`config.mk`:
```
export PLATFORM = ihp-sg13g2
export DESIGN_NAME = mdll_startup_seq
export DESIGN_NICKNAME = d
export VERILOG_FILES = /design/src/rtl/mdll_startup_seq.sv
export SDC_FILE = /design/constraint.sdc
export NUM_CORES = 1
export LEC_CHECK = 0
export BUFFER_PORTS_ARGS = -buffer_cell sg13g2_buf_2
export CORE_MARGIN = 17
export CORE_UTILIZATION = 55
export CTS_CLUSTER_DIAMETER = 50
export DETAILED_ROUTE_END_ITERATION = 6
export PLACE_DENSITY = 0.84
export RECOVER_POWER = 25
export SLEW_MARGIN = 20
export SYNTH_ARGS = -nofsm -noshare
export SYNTH_HDL_FRONTEND = slang
export SYNTH_SLANG_ARGS = --single-unit
export TNS_END_PERCENT = 100
```
`constraint.sdc`:
```
create_clock -name clk -period 5.1 [get_ports clk]
set_clock_uncertainty 0.05 [all_clocks]
set_input_delay 1.02 -clock clk [delete_from_list [all_inputs] [get_ports clk]]
set_output_delay 1.02 -clock clk [all_outputs]
set_load 0.005 [all_outputs]
```
`src/rtl/mdll_startup_seq.sv`:
```
// MDLL bring-up sequencer: timed RST/OSC/INJ phases, then bang-bang lock
// detection over back-to-back windows with sticky lock-loss and timeout flags.
module mdll_startup_seq (
  input  logic       clk,
  input  logic       rstb,
  input  logic       en,
  input  logic [7:0] settle,
  input  logic [5:0] lock_win,
  input  logic [3:0] lock_tol,
  input  logic       dout_bb,
  output logic       reset_core,
  output logic       en_osc,
  output logic       en_inj,
  output logic       en_ext_tune,
  output logic       en_loop,
  output logic       locked,
  output logic       lock_lost,
  output logic       timeout,
  output logic [2:0] state
);

  localparam int unsigned SettleW = 8;
  localparam int unsigned WinW    = 6;
  localparam int unsigned TolW    = 4;
  localparam int unsigned OnesW   = 7;
  localparam int unsigned CmpW    = 8;
  localparam int unsigned GoodW   = 3;
  localparam int unsigned WcntW   = 8;

  localparam logic [GoodW-1:0] GoodToLock = GoodW'(4);
  localparam logic [WcntW-1:0] WcntMax    = '1;

  typedef enum logic [2:0] {
    ST_IDLE   = 3'd0,
    ST_RST    = 3'd1,
    ST_OSC    = 3'd2,
    ST_INJ    = 3'd3,
    ST_TRACK  = 3'd4,
    ST_LOCKED = 3'd5
  } state_e;

  state_e             state_q, state_d;
  logic [SettleW-1:0] dwell_q, dwell_d;
  logic [SettleW-1:0] settle_q, settle_d;
  logic [WinW-1:0]    win_q, win_d;
  logic [TolW-1:0]    tol_q, tol_d;
  logic [WinW-1:0]    pos_q, pos_d;
  logic [OnesW-1:0]   ones_q, ones_d;
  logic [GoodW-1:0]   good_q, good_d;
  logic [WcntW-1:0]   wcnt_q, wcnt_d;
  logic               lock_lost_q, lock_lost_d;
  logic               timeout_q, timeout_d;
  logic               reset_core_q, reset_core_d;
  logic               en_osc_q, en_osc_d;
  logic               en_inj_q, en_inj_d;
  logic               en_ext_tune_q, en_ext_tune_d;
  logic               en_loop_q, en_loop_d;
  logic               locked_q, locked_d;

  logic [OnesW-1:0]   ones_tot_c;
  logic [CmpW-1:0]    twice_c;
  logic [CmpW-1:0]    n_c;
  logic [CmpW-1:0]    diff_c;
  logic               good_c;
  logic               win_done_c;

  // Window evaluation: |2*ones - N| <= tol, including the sample taken this cycle.
  always_comb begin
    ones_tot_c = ones_q + OnesW'(dout_bb);
    twice_c    = {ones_tot_c, 1'b0};
    n_c        = CmpW'(win_q) + CmpW'(1);
    diff_c     = (twice_c >= n_c) ? (twice_c - n_c) : (n_c - twice_c);
    good_c     = (diff_c <= CmpW'(tol_q));
    win_done_c = (pos_q == win_q);
  end

  // Next-state and registered-output decode.
  always_comb begin
    state_d       = state_q;
    dwell_d       = dwell_q;
    settle_d      = settle_q;
    win_d         = win_q;
    tol_d         = tol_q;
    pos_d         = pos_q;
    ones_d        = ones_q;
    good_d        = good_q;
    wcnt_d        = wcnt_q;
    lock_lost_d   = lock_lost_q;
    timeout_d     = timeout_q;
    reset_core_d  = 1'b0;
    en_osc_d      = 1'b0;
    en_inj_d      = 1'b0;
    en_ext_tune_d = 1'b0;
    en_loop_d     = 1'b0;
    locked_d      = 1'b0;

    case (state_q)
      ST_IDLE: begin
        if (en) begin
          state_d     = ST_RST;
          dwell_d     = '0;
          settle_d    = settle;
          win_d       = lock_win;
          tol_d       = lock_tol;
          lock_lost_d = 1'b0;
          timeout_d   = 1'b0;
        end
      end
      ST_RST, ST_OSC, ST_INJ: begin
        if (dwell_q == settle_q) begin
          dwell_d = '0;
          case (state_q)
            ST_RST:  state_d = ST_OSC;
            ST_OSC:  state_d = ST_INJ;
            default: begin
              state_d = ST_TRACK;
              pos_d   = '0;
              ones_d  = '0;
              good_d  = '0;
              wcnt_d  = '0;
            end
          endcase
        end else begin
          dwell_d = dwell_q + SettleW'(1);
        end
      end
      ST_TRACK: begin
        pos_d  = pos_q + WinW'(1);
        ones_d = ones_tot_c;
        if (win_done_c) begin
          pos_d  = '0;
          ones_d = '0;
          if (good_c && (good_q == GoodToLock - GoodW'(1))) begin
            state_d = ST_LOCKED;
            good_d  = GoodToLock;
          end else begin
            good_d = good_c ? (good_q + GoodW'(1)) : '0;
            if (wcnt_q != WcntMax) begin
              wcnt_d = wcnt_q + WcntW'(1);
            end
            if (wcnt_d == WcntMax) begin
              timeout_d = 1'b1;
            end
          end
        end
      end
      ST_LOCKED: begin
        pos_d  = pos_q + WinW'(1);
        ones_d = ones_tot_c;
        if (win_done_c) begin
          pos_d  = '0;
          ones_d = '0;
          if (!good_c) begin
            state_d     = ST_TRACK;
            lock_lost_d = 1'b1;
            good_d      = '0;
            wcnt_d      = '0;
          end
        end
      end
      default: state_d = ST_IDLE;
    endcase

    // Dropping enable overrides everything, including a window completing now.
    if (!en) begin
      state_d = ST_IDLE;
      dwell_d = '0;
      pos_d   = '0;
      ones_d  = '0;
      good_d  = '0;
      wcnt_d  = '0;
    end

    reset_core_d  = (state_d == ST_IDLE) || (state_d == ST_RST);
    en_osc_d      = (state_d == ST_OSC) || (state_d == ST_INJ) ||
                    (state_d == ST_TRACK) || (state_d == ST_LOCKED);
    en_inj_d      = (state_d == ST_INJ) || (state_d == ST_TRACK) || (state_d == ST_LOCKED);
    en_ext_tune_d = (state_d == ST_OSC) || (state_d == ST_INJ);
    en_loop_d     = (state_d == ST_TRACK) || (state_d == ST_LOCKED);
    locked_d      = (state_d == ST_LOCKED);
  end

  always_ff @(posedge clk or negedge rstb) begin
    if (!rstb) begin
      state_q       <= ST_IDLE;
      dwell_q       <= '0;
      settle_q      <= '0;
      win_q         <= '0;
      tol_q         <= '0;
      pos_q         <= '0;
      ones_q        <= '0;
      good_q        <= '0;
      wcnt_q        <= '0;
      lock_lost_q   <= 1'b0;
      timeout_q     <= 1'b0;
      reset_core_q  <= 1'b1;
      en_osc_q      <= 1'b0;
      en_inj_q      <= 1'b0;
      en_ext_tune_q <= 1'b0;
      en_loop_q     <= 1'b0;
      locked_q      <= 1'b0;
    end else begin
      state_q       <= state_d;
      dwell_q       <= dwell_d;
      settle_q      <= settle_d;
      win_q         <= win_d;
      tol_q         <= tol_d;
      pos_q         <= pos_d;
      ones_q        <= ones_d;
      good_q        <= good_d;
      wcnt_q        <= wcnt_d;
      lock_lost_q   <= lock_lost_d;
      timeout_q     <= timeout_d;
      reset_core_q  <= reset_core_d;
      en_osc_q      <= en_osc_d;
      en_inj_q      <= en_inj_d;
      en_ext_tune_q <= en_ext_tune_d;
      en_loop_q     <= en_loop_d;
      locked_q      <= locked_d;
    end
  end

  assign state       = state_q;
  assign reset_core  = reset_core_q;
  assign en_osc      = en_osc_q;
  assign en_inj      = en_inj_q;
  assign en_ext_tune = en_ext_tune_q;
  assign en_loop     = en_loop_q;
  assign locked      = locked_q;
  assign lock_lost   = lock_lost_q;
  assign timeout     = timeout_q;

endmodule

```
# Yosys cells after proc, flatten, opt, wreduce, memory -nomap -nowiden
# Index checks and enable logic that the tools add are counted.
[word_totals]
regBits = 61
elab_cells = 129
output_inout_bits = 11
in_bits = 22
[op_classes]
n_eq_ne = 30
muxes = 51
reduce_logical = 21
addsub = 8
order_cmp = 2
[op_table]
columns = ["operator", "count"]
rows = [
  ["2-to-1 mux 8 bit", 14],
  ["2-to-1 mux 3 bit", 14],
  ["2-to-1 mux 7 bit", 4],
  ["2-to-1 mux 6 bit", 4],
  ["case mux 8 bit (3 select lines)", 1],
  ["inequality test 3 bit, second input constant", 6],
  ["adder 8 x 1 -> 8 bit, second input constant", 2],
  ["case mux 8 bit (2 select lines)", 1],
  ["equality test 3 x 2 -> 1 bit, second input constant", 5],
  ["case mux 7 bit (2 select lines)", 1],
  ["equality test 3 bit, second input constant", 4],
  ["inequality test 2 bit, second input constant", 6],
  ["case mux 3 bit (4 select lines)", 1],
  ["case mux 6 bit (2 select lines)", 1],
  ["case mux 3 bit (3 select lines)", 1],
  ["equality test 8 bit", 1],
  ["equality test 8 bit, second input constant", 1],
  ["greater-or-equal comparator 8 x 7 -> 1 bit", 1],
  ["<= comparator 8 x 4 -> 1 bit", 1],
  ["inequality test 8 bit, second input constant", 1],
  ["subtractor 7 x 8 -> 8 bit", 1],
  ["subtractor 8 x 7 -> 8 bit", 1],
  ["adder 6 x 1 -> 7 bit, second input constant", 1],
  ["adder 7 x 1 -> 7 bit", 1],
  ["other kinds (22)", 38],
]

# Logic depth before layout (Yosys ltp)
# Gate-level depths: netlist (run 1).
[logic_depth]
depth_word = 13
depth_mapped = 18
mapped_depth_nobuf = 12

# Least setup slack after synthesis (run 1)
# OpenSTA, ideal clock, no wires.
[synth_timing]
kind = "input-to-reg"
start = "input dout_bb"
end = "register wcnt_q[0]"
stages = 17
slack_ns = 1.961
setup_time_ns = 0.122
arrival_ns = 2.967
cell_sequence = "buf_2 and4_1 buf_2 nor2_1 a221oi_1 nand2_2 nor3_2 a22oi_1 buf_4 o21ai_1 a221oi_1 a221oi_1 a21o_2 buf_8 nor2b_2 buf_8 mux2_1"
[synth_between]
elab_chain_cells = 7
word_cells_on_any_way = 10
classes_between = "add/sub: 3; order compare: 2; eq/ne: 2; mux: 1; reduce/logical: 2"
[synth_rtl]
columns = ["item", "line", "text"]
rows = [
  ["start, declared", "10", "input logic dout_bb,"],
  ["adder 7 x 1 -> 7 bit (*)", "69", "ones_tot_c = ones_q + OnesW'(dout_bb);"],
  ["subtractor 7 x 8 -> 8 bit, or another cell as far along", "72", "diff_c = (twice_c >= n_c) ? (twice_c - n_c) : (n_c - twice_c);"],
  ["2-to-1 mux 8 bit (*)", "72", ""],
  ["<= comparator 8 x 4 -> 1 bit (*)", "73", "good_c = (diff_c <= CmpW'(tol_q));"],
  ["logical AND 1 bit", "133", "if (good_c && (good_q == GoodToLock - GoodW'(1))) begin"],
  ["inequality test 3 bit (no line)", "n/a", ""],
  ["AND reduction 7 bit (no line) (*)", "n/a", ""],
  ["end signal, assigned", "211", "wcnt_q <= wcnt_d;"],
  ["end, declared", "50", "logic [WcntW-1:0] wcnt_q, wcnt_d;"],
]
# Every way passes the cells marked *; elsewhere a longest branch is shown, timed or not.
# A chain may end at the register's enable or synchronous reset.

# Worst setup path in the final report (run 1)
# Same ends and word-level chain as after synthesis.

==> results.json, run 1 <==
{
  "postRouteWirelength_um": 14500,
  "finalSetupViolCount": 0,
  "postCtsResizedCells": 0,
  "post_synth.cell_area_avg_um2": 14.1,
  "post-dp-hpwl_um": 11200,
  "slew_viol_final": 0,
  "ir_worst_vdd_uv": 2210,
  "hold_viol_final": 0,
  "worst_slew_margin_rel_pct": 78.4,
  "floorplan.die_area_mm2": 0.0231,
  "port_buffers": 32,
  "fraction_of_layout_instances_using_a_drive_strength_above_1_pct": 9.23,
  "critPathSlowestCell": "sg13g2_nand4_1",
  "drv.max_cap_violation_count": 0,
  "clk_path_buf_depth": 2,
  "most_frequent_cells_in_the_layout": "68 x sg13g2_o21ai_1, 59 x sg13g2_dfrbpq_1, 46 x sg13g2_nand2_1, 41 x sg13g2_nor2_1, 40 x sg13g2_a21oi_1",
  "combined_area_of_the_multi_input_logic_cells_mm2": 0.00419,
  "grt_start_max_net_pins": 17,
  "chipHeight_um": 152,
  "worstPathArrival_ps": 3820,
  "vias": 4039,
  "grt_ovf": 0,
  "area.growth.synth_to_final_pct": 6.70,
  "routabilityCongestion": 0.496,
  "power.density_mw_per_mm2": 149,
  "register_clock_pin_slew_on_the_reported_worst_setup_and_hold_paths_ps": 30,
  "ys_warn_count": 1,
  "post-route-min-period_ps": 3650,
  "register_bit_total_from_synthesis": 59,
  "critical_setup_path_class": "in2reg",
  "sw_ratio_pct": 20.5,
  "postPlaceCellArea_mm2": 0.00776,
  "antenna_left": 0,
  "holdCritPathClass": "reg2reg",
  "timing.critical_path.to_type": "register",
  "worstPathCellList": "buf_2, nand4_1, buf_1, nor2_2, buf_1, mux2_1, a21o_1, a22oi_1, buf_1, mux2_1, and4_1, a221oi_1, a21o_2, nor2b_2, mux2_1",
  "start_util_pct": 57.4,
  "numClockSinks": 59,
  "nets": 604,
  "worst_pin_slew_ps": 542,
  "h_tree_levels": 4,
  "whs_ps": 252,
  "drtIter0Drc": 374,
  "crit_path_start_kind": "input pin",
  "grt_first_pass_wirelength_um": 23700,
  "detail_route.wl_per_cell_um": 24.8,
  "setup_repair_after_global_routing_missed_its_margin": "no",
  "largest_driver_fanout_on_the_critical_path": 8,
  "fraction_of_power_consumed_by_the_clock_network_pct": 30.9,
  "io-pin-count": 33,
  "groute.usage.overall_pct": 8.77,
  "syn_area_mm2": 0.00766,
  "crit_buf_inv": 4,
  "cts.hold.buffers_added": 0,
  "cts_setup_buffers": 0,
  "utilization_pct": 61.3,
  "clockRootBuffer": "sg13g2_buf_4",
  "antenna-diode-count": 0,
  "max_freq_ghz": 0.274,
  "drv_fanout": 1,
  "cpPeakStageDelay_ps": 300,
  "post-route-drc-count": 0,
  "outcome": "finished with violations",
  "combinationalPowerShare_pct": 14.1,
  "synthesis.nets": 564,
  "tritoncts": "built",
  "cts_buffers": 17,
  "p_sw_w": 0.000251,
  "yosys_most_used_dff": "sg13g2_dfrbpq_1",
  "taps": 0,
  "mostFrequentLayoutCell": "sg13g2_o21ai_1",
  "required_ps": 5270,
  "vias_per_cell": 6.90,
  "final_area_mm2": 0.00817,
  "timing.final.crit_share_pct": 71.5,
  "violations_in_the_final_reports": "max-fanout violations",
  "cp_top_family": "compound AO/OA/AOI/OAI gates",
  "r2r_slack_ps": 1920,
  "seqCellArea_mm2": 0.00289,
  "yosysSeqAreaShare_pct": 37.7,
  "final.fill_count": 682,
  "fp.coreArea_mm2": 0.0133,
  "seqPwrFrac_pct": 55.0,
  "synthCells": 542,
  "antenna_found_initial": 0,
  "first_global_vias": 3823,
  "row_count": 30,
  "total_leakage_power_nw": 370,
  "unique_masters_post_synth": 34,
  "fp.dieW_um": 152,
  "power.internal_w": 0.000970,
  "worst_skew_pair.late_latency_ps": 340,
  "dr.pass1.iters": 5,
  "final.setup.tns_ps": 0
}
==> per-stage QoR <==
step | power [W] | setup slack [ps] | instances
global route | 0.00127 | 1280 | 585
finish | 0.00122 | 1450 | 585
CTS | 0.00122 | 1520 | 585
detailed placement | 0.000847 | 1170 | 563
global placement | 0.000839 | 1310 | 563
floorplan | 0.000810 | 1960 | 542
==> cell type report <==
cell class,count,share of cell area (%)
inverters,26,1.73
repair buffers,66,6.55
multi-input cells,412,51.2
clock inverters,5,0.333
flip-flops and latches,59,35.4
clock buffers,17,4.79
==> Yosys cell counts (2+ instances only) <==
cell type	count	area (µm²)
sg13g2_mux2_1	22	399
sg13g2_buf_1	31	225
sg13g2_o21ai_1	68	617
sg13g2_nand2b_1	9	81.6
sg13g2_a22oi_1	11	119
sg13g2_nand4_1	9	98.0
sg13g2_dfrbpq_1	59	2890
sg13g2_a21o_1	13	165
sg13g2_nor2b_1	10	90.7
sg13g2_a221oi_1	14	203
sg13g2_and3_1	2	25.4
sg13g2_nor3_1	12	109
sg13g2_buf_8	5	118
sg13g2_xnor2_1	22	319
sg13g2_xor2_1	5	72.6
sg13g2_and4_1	7	102
sg13g2_or2_1	12	109
sg13g2_inv_1	26	142
sg13g2_nor2_1	41	298
sg13g2_buf_4	3	43.5
sg13g2_or3_1	3	38.1
sg13g2_a21oi_1	40	363
sg13g2_buf_2	6	54.4
sg13g2_nand2_2	2	21.8
sg13g2_nand3b_1	2	25.4
sg13g2_nor4_1	6	65.3
sg13g2_and2_1	18	163
sg13g2_nand2_1	46	334
sg13g2_nand3_1	33	299
==> sequential cells by signal, indices dropped and copies added, names as in the netlist, 2 cells and up <==
register / count
dwell_q: 8
good_q: 3
ones_q: 7
pos_q: 6
settle_q: 8
state: 2
tol_q: 4
wcnt_q: 8
win_q: 6
==> final timing paths <==
check	to	from	cells after the start
max	wcnt_q[0]$_DFFE_PN0P_	dout_bb	15
min	lock_lost$_DFFE_PN0P_	lock_lost$_DFFE_PN0P_	2
max reg2reg	wcnt_q[0]$_DFFE_PN0P_	win_q[3]$_DFFE_PN0P_	13
min reg2reg	lock_lost$_DFFE_PN0P_	lock_lost$_DFFE_PN0P_	2
max in group asynchronous	dwell_q[1]$_DFFE_PN0P_	rstb	4
min in group asynchronous	wcnt_q[7]$_DFFE_PN0P_	rstb	1
==> tightest hold or removal path, cell delays in order (launching register included) <==
cell	delay, ps
sg13g2_dfrbpq_1	190
sg13g2_nand2_1	40
sg13g2_o21ai_1	40
==> power groups by stage <==
stage / registers, W / logic [W] / clock network [W]
3_3_place_gp: 0.000676 / 0.000163 / 0
4_1_cts: 0.000671 / 0.000170 / 0.000383
3_5_place_dp: 0.000677 / 0.000169 / 0
5_1_grt: 0.000673 / 0.000189 / 0.000406
2_1_floorplan: 0.000669 / 0.000140 / 0
6_report: 0.000672 / 0.000172 / 0.000377
==> kinds of logic (layout without fill, tap and decap cells) <==
| kind of cell | count (synthesis) | count (layout) | share of synthesized area (%) |
|---|---|---|---|
| AO/OA/AOI/OAI | 147 | 147 | 19.3 |
| XOR/XNOR | 27 | 27 | 5.12 |
| buffers and inverters | 71 | 114 | 7.60 |
| flip-flops | 59 | 59 | 37.7 |
| multiplexers | 22 | 22 | 5.21 |
| AND/OR/NAND/NOR | 216 | 216 | 25.0 |
==> per-layer routing <==
metal	vias up	wire length (µm)	part of all wire (%)	GRT usage, %
Metal2	1870	7340	51	23.1
Metal4	0	781	5.4	0.177
Metal3	158	6400	44	13.1
Metal1	2011	-	-	-
Metal5	-	0	0	0
Note: power is estimated with default switching activity, not from simulation.
==> run 2, diff against run 1 <==
--- a/config.mk
+++ b/config.mk
@@ -10,7 +10,7 @@
 export CORE_UTILIZATION = 55
 export CTS_CLUSTER_DIAMETER = 50
 export DETAILED_ROUTE_END_ITERATION = 6
-export PLACE_DENSITY = 0.84
+export PLACE_DENSITY = 0.87
 export RECOVER_POWER = 25
 export SLEW_MARGIN = 20
 export SYNTH_ARGS = -nofsm -noshare
==> constraint.sdc (replaced) <==
create_clock -name clk -period 3.2 [get_ports clk]
set_clock_uncertainty 0.05 [all_clocks]
set_input_delay 0.64 -clock clk [delete_from_list [all_inputs] [get_ports clk]]
set_output_delay 0.64 -clock clk [all_outputs]
set_load 0.005 [all_outputs]
==> results.json, run 2 (same netlist as run 1, synthesis figures left out) <==
{
  "post-route-min-period_ps": 3020,
  "vias": 4180,
  "grt_ovf": 0,
  "clockRootBuffer": "sg13g2_buf_4",
  "setup_repair_after_global_routing_missed_its_margin": "no",
  "vias_per_cell": 7.03,
  "max_freq_ghz": 0.331,
  "finish.cell_count_without_fillers": 595,
  "metal2Wirelength_um": 7570,
  "grt.metal3_usage_pct": 13.1,
  "clk_path_buf_depth": 2,
  "tritoncts": "built",
  "numClockSinks": 59,
  "seqPwrFrac_pct": 55.3,
  "power.density_mw_per_mm2": 236,
  "first_global_vias": 3944,
  "taps": 0,
  "global_route.usage.metal4_pct": 0.611,
  "critical_setup_path_class": "reg2reg",
  "finalSetupViolCount": 0,
  "timing.final.crit_share_pct": 94.4,
  "antenna_left": 0,
  "setup_slack_ps": 178,
  "chipHeight_um": 152,
  "start_util_pct": 57.4,
  "postCtsResizedCells": 0,
  "whs_ps": 254,
  "sw_ratio_pct": 20.6,
  "combinationalPowerShare_pct": 14.3,
  "fp.dieW_um": 152,
  "groute.usage.overall_pct": 8.97,
  "floorplan.die_area_mm2": 0.0231,
  "dr_wl_metal3_um": 6300,
  "worst_slew_margin_rel_pct": 79.8,
  "cpPeakStageDelay_ps": 350,
  "violations_in_the_final_reports": "max-fanout violations",
  "detail_route.wl_per_cell_um": 25.4,
  "drv.max_cap_violation_count": 0,
  "worstPathCellList": "nand4_1, o21ai_1, nand2_2, o21ai_1, nor3_2, a22oi_1, buf_1, mux2_1, and4_1, a221oi_1, a21o_2, nor2b_2, mux2_1",
  "holdCritPathClass": "reg2reg",
  "crit_path_start_kind": "register",
  "mostFrequentLayoutCell": "sg13g2_o21ai_1",
  "most_frequent_cells_in_the_layout": "68 x sg13g2_o21ai_1, 59 x sg13g2_dfrbpq_1, 46 x sg13g2_nand2_1, 45 x sg13g2_buf_1, 41 x sg13g2_nor2_1",
  "p_sw_w": 0.000400,
  "power.internal_w": 0.00155,
  "place_inst": 568,
  "cts_buffers": 17,
  "fp.coreArea_mm2": 0.0133,
  "required_ps": 3360,
  "worst_pin_slew_ps": 506,
  "slew_viol_final": 0,
  "fraction_of_layout_instances_using_a_drive_strength_above_1_pct": 9.08,
  "postRouteWirelength_um": 15100,
  "nets": 614,
  "timing.critical_path.to_type": "register",
  "h_tree_levels": 4,
  "cts.hold.buffers_added": 0,
  "dpl_worst_slack_ps": -1.57,
  "post-dp-hpwl_um": 11800,
  "outcome": "finished with violations",
  "antenna_found_initial": 0,
  "cts_setup_buffers": 0,
  "antenna-diode-count": 0,
  "largest_driver_fanout_on_the_critical_path": 8,
  "row_count": 30,
  "globalRoute.busiestLayer": "Metal2",
  "drv_fanout": 1,
  "fraction_of_power_consumed_by_the_clock_network_pct": 30.5,
  "io-pin-count": 33,
  "postPlaceCellArea_mm2": 0.00779,
  "largestRegisters": "dwell_q x8, settle_q x8, wcnt_q x8",
  "critPathSlowestCell": "sg13g2_o21ai_1",
  "final_area_mm2": 0.00825,
  "wl_metal4_um": 1230,
  "dr.pass1.iters": 5,
  "drtIter0Drc": 446,
  "ir_worst_vdd_uv": 2480,
  "routabilityCongestion": 0.510,
  "grt_start_max_net_pins": 17,
  "hold_viol_final": 0,
  "grt_first_pass_wirelength_um": 24600,
  "port_buffers": 32,
  "register_clock_pin_slew_on_the_reported_worst_setup_and_hold_paths_ps": 30,
  "worst_skew_pair.late_latency_ps": 320,
  "gr-usage-metal2_pct": 23.6,
  "area.growth.synth_to_final_pct": 7.65,
  "total_leakage_power_nw": 363,
  "worstPathArrival_ps": 3180,
  "final.fill_count": 694,
  "post-route-drc-count": 0
}
## run 2: cell type report
cell class / instances / area, µm² / share of cell area, %
clock buffers: 17 / 392 / 4.75
clock inverters: 5 / 27.2 / 0.330
inverters: 26 / 142 / 1.72
multi-input cells: 412 / 4190 / 50.8
flip-flops and latches: 59 / 2890 / 35.0
repair buffers: 76 / 608 / 7.37
## run 2: through the flow
| stage | utilization, % | TNS [ps] | total power, W |
|---|---|---|---|
| 6_report | 61.8 | 0 | 0.00195 |
| 2_1_floorplan | - | 0 | 0.00129 |
| 5_1_grt | 61.8 | 0 | 0.00202 |
| 4_1_cts | 61.6 | 0 | 0.00195 |
| 3_5_place_dp | 58.4 | -1.57 | 0.00135 |
| 3_3_place_gp | 58.4 | 0 | 0.00134 |
## run 2: power by group through the flow
stage | clock network [W] | logic [W] | registers [W]
after global routing | 0.000635 | 0.000304 | 0.00108
after global placement | 0 | 0.000256 | 0.00108
after detailed placement | 0 | 0.000268 | 0.00108
after CTS | 0.000603 | 0.000270 | 0.00108
after floorplan | 0 | 0.000224 | 0.00107
final | 0.000593 | 0.000278 | 0.00108
## run 2: metal layers
layer   up-vias  part of all wire [%]
Metal3      235                    42
Metal5        -                  0.13
Metal4        3                   8.1
Metal1     2038                     -
Metal2     1904                    50
## run 2: final timing paths
path | slack [ps] | start | endpoint | cells after the start
setup / recovery | 180 | win_q[0]$_DFFE_PN0P_ | wcnt_q[0]$_DFFE_PN0P_ | 13
hold / removal | 250 | wcnt_q[6]$_DFFE_PN0P_ | wcnt_q[6]$_DFFE_PN0P_ | 2
setup reg to reg | 180 | win_q[0]$_DFFE_PN0P_ | wcnt_q[0]$_DFFE_PN0P_ | 13
hold reg to reg | 250 | wcnt_q[6]$_DFFE_PN0P_ | wcnt_q[6]$_DFFE_PN0P_ | 2
max in group asynchronous | 1800 | rstb | ones_q[4]$_DFFE_PN0P_ | 4
min in group asynchronous | 550 | rstb | settle_q[0]$_DFFE_PN0P_ | 1
## run 2: critical path: cells and delay by family (launching register included)
family,cells,cell delay [ps]
simple gates,5,870
buf+inv,1,120
mux,2,400
flops,1,290
compound gates,5,1170
==> run 3, diff against run 2 <==
--- a/config.mk
+++ b/config.mk
@@ -5,9 +5,10 @@
 export SDC_FILE = /design/constraint.sdc
 export NUM_CORES = 1
 export LEC_CHECK = 0
+export ABC_AREA = 1
 export BUFFER_PORTS_ARGS = -buffer_cell sg13g2_buf_2
 export CORE_MARGIN = 17
-export CORE_UTILIZATION = 55
+export CORE_UTILIZATION = 54
 export CTS_CLUSTER_DIAMETER = 50
 export DETAILED_ROUTE_END_ITERATION = 6
 export PLACE_DENSITY = 0.87
==> results.json, run 3 <==
{
  "fraction_of_layout_instances_using_a_drive_strength_above_1_pct": 12.6,
  "syn_area_mm2": 0.00659,
  "mostFrequentLayoutCell": "sg13g2_nand2_1",
  "worst_slew_margin_rel_pct": 88.6,
  "hold_viol_final": 0,
  "floorplan.die_area_mm2": 0.0209,
  "worstPathArrival_ps": 2930,
  "fraction_of_power_consumed_by_the_clock_network_pct": 30.6,
  "setup_repair_after_global_routing_missed_its_margin": "no",
  "postPlaceCellArea_mm2": 0.00684,
  "start_util_pct": 56.6,
  "worstPathCellList": "buf_2, nand3_1, nor2_1, nand3_1, nor2b_1, xnor2_1, nor2b_1, nand2_2, nand2_1, nand2_1, nand2_1, nand2_1, nor2_1, nand2_1, nor2b_1, nand2_2, nor2_2, nor2b_2, nand2_2, buf_1, nand2_1, o21ai_1",
  "power.internal_w": 0.00154,
  "max_freq_ghz": 0.359,
  "crit_path_start_kind": "input pin",
  "worst_skew_pair.late_latency_ps": 330,
  "register_bit_total_from_synthesis": 59,
  "netlist_top_cells_area": "sg13g2_dfrbpq_1 44%, sg13g2_nand2_1 11%, sg13g2_nor2_1 5.4%",
  "drv.max_cap_violation_count": 0,
  "netlist.top_cell.by_area": "sg13g2_dfrbpq_1",
  "worst_pin_slew_ps": 286,
  "register_clock_pin_slew_on_the_reported_worst_setup_and_hold_paths_ps": 30,
  "cts_buffers": 17,
  "ys_warn_count": 1,
  "post_synth.cell_area_avg_um2": 13.7,
  "numClockSinks": 59,
  "unique_masters_post_synth": 29,
  "synth_most_common_cell": "sg13g2_nand2_1",
  "seqCellArea_mm2": 0.00289,
  "vias_per_cell": 6.03,
  "p_total_w": 0.00194,
  "sw_ratio_pct": 20.7,
  "detail_route.wl_per_cell_um": 21.6,
  "critical_setup_path_class": "in2reg",
  "synthCells": 481,
  "area.growth.synth_to_final_pct": 10.2,
  "largest_driver_fanout_on_the_critical_path": 8,
  "yosys_most_used_dff": "sg13g2_dfrbpq_1",
  "crit_buf_inv": 2,
  "cts_setup_buffers": 0,
  "violations_in_the_final_reports": "max-fanout violations",
  "synthesis.nets": 503,
  "post-dp-hpwl_um": 9160,
  "antenna-diode-count": 0,
  "first_global_vias": 3236,
  "antenna_found_initial": 0,
  "final.fill_count": 601,
  "slew_viol_final": 0,
  "drv_fanout": 1,
  "clk_path_buf_depth": 2,
  "seqPwrFrac_pct": 55.7,
  "tritoncts": "built",
  "cp_top_family": "simple AND/OR/NAND/NOR gates",
  "io-pin-count": 33,
  "cpPeakStageDelay_ps": 310,
  "utilization_pct": 62.4,
  "timing.critical_path.to_type": "register",
  "final.setup.tns_ps": 0,
  "combinationalPowerShare_pct": 13.7,
  "post-route-min-period_ps": 2780,
  "cts.hold.buffers_added": 0,
  "fp.dieW_um": 144,
  "postCtsResizedCells": 0,
  "holdCritPathClass": "reg2reg",
  "post-route-drc-count": 0,
  "timing.final.crit_share_pct": 86.9,
  "routabilityCongestion": 0.505,
  "groute.usage.overall_pct": 7.94,
  "postRouteWirelength_um": 11700,
  "grt_ovf": 0,
  "port_buffers": 32,
  "synth.top_cells.by_count": "101 x sg13g2_nand2_1, 61 x sg13g2_inv_1, 59 x sg13g2_dfrbpq_1",
  "grt_first_pass_wirelength_um": 19100,
  "chipHeight_um": 144,
  "vias": 3254,
  "yosysSeqAreaShare_pct": 43.9,
  "taps": 0,
  "finalSetupViolCount": 0,
  "ir_worst_vdd_uv": 4240,
  "total_leakage_power_nw": 313,
  "most_frequent_cells_in_the_layout": "101 x sg13g2_nand2_1, 66 x sg13g2_inv_1, 59 x sg13g2_dfrbpq_1, 49 x sg13g2_nor2_1, 39 x sg13g2_o21ai_1",
  "grt_start_max_net_pins": 17,
  "antenna_left": 0,
  "outcome": "finished with violations",
  "post-synth-top-area-fraction_pct": 43.9,
  "nets": 559,
  "clockRootBuffer": "sg13g2_buf_4",
  "power.density_mw_per_mm2": 268,
  "cpMostUsedCell": "sg13g2_nand2_1",
  "drtIter0Drc": 272,
  "h_tree_levels": 4,
  "row_count": 28,
  "dr.pass1.iters": 4,
  "combined_area_of_the_multi_input_logic_cells_mm2": 0.00320,
  "required_ps": 3350,
  "critPathSlowestCell": "sg13g2_nor2b_1",
  "p_sw_w": 0.000402,
  "largestRegisters": "dwell_q x8, settle_q x8, wcnt_q x8",
  "fp.coreArea_mm2": 0.0116,
  "final_area_mm2": 0.00726
}
run 3: per-layer routing:
layer	routed length (µm)	vias up	global-route usage, %
Metal1	-	1696	-
Metal2	6380	1451	20.9
Metal3	4650	100	11.8
Metal4	569	7	0.307
Metal5	80	-	0
run 3: worst register-to-register path, delay by kind of cell, from the launching register on:
family                    cells  stage delay, ps
DFF                           1             230
buffers and inverters         1             170
AOI/OAI and AO/OA             1              50
xor gates and xnor gates      1             150
and+or+nand+nor              18            1880
run 3: cell families after synthesis:
kind of cell	after synthesis	share of synthesized area (%)
AOI/OAI and AO/OA	64	9.06
and+or+nand+nor	249	31.0
muxes	11	3.03
buffers and inverters	73	7.47
xor gates and xnor gates	25	5.51
DFF	59	43.9
run 3: power groups by stage:
stage	Combinational [W]	Sequential, W	Clock, W
after floorplan	0.000210	0.00108	0
after global placement	0.000249	0.00109	0
after detailed placement	0.000261	0.00109	0
after CTS	0.000263	0.00108	0.000605
after global routing	0.000296	0.00109	0.000643
final	0.000266	0.00108	0.000595
run 3: area by class of cell:
class	instances	share of cell area [%]
multi-input combinational	349	44.1
sequential	59	39.8
timing repair buffer	49	5.68
clock buffer	17	5.40
inverter	61	4.57
clock inverter	5	0.375
run 3: worst paths after layout:
kind | from | to | slack [ps] | cells past startpoint
min reg2reg | timeout$_DFFE_PN0P_ | timeout$_DFFE_PN0P_ | 250 | 2
min | timeout$_DFFE_PN0P_ | timeout$_DFFE_PN0P_ | 250 | 2
max reg2reg | ones_q[0]$_DFFE_PN0P_ | wcnt_q[3]$_DFFE_PN0P_ | 540 | 21
max in group asynchronous | rstb | settle_q[1]$_DFFE_PN0P_ | 1850 | 4
min in group asynchronous | rstb | wcnt_q[2]$_DFFE_PN0P_ | 530 | 1
max | dout_bb | wcnt_q[3]$_DFFE_PN0P_ | 420 | 22
run 3: stage by stage:
stage	hold WS, ps	instances	setup slack [ps]
floorplan	217	481	679
global placement	231	518	267
detailed placement	240	518	122
CTS	255	540	472
global route	271	540	144
finish	246	540	418
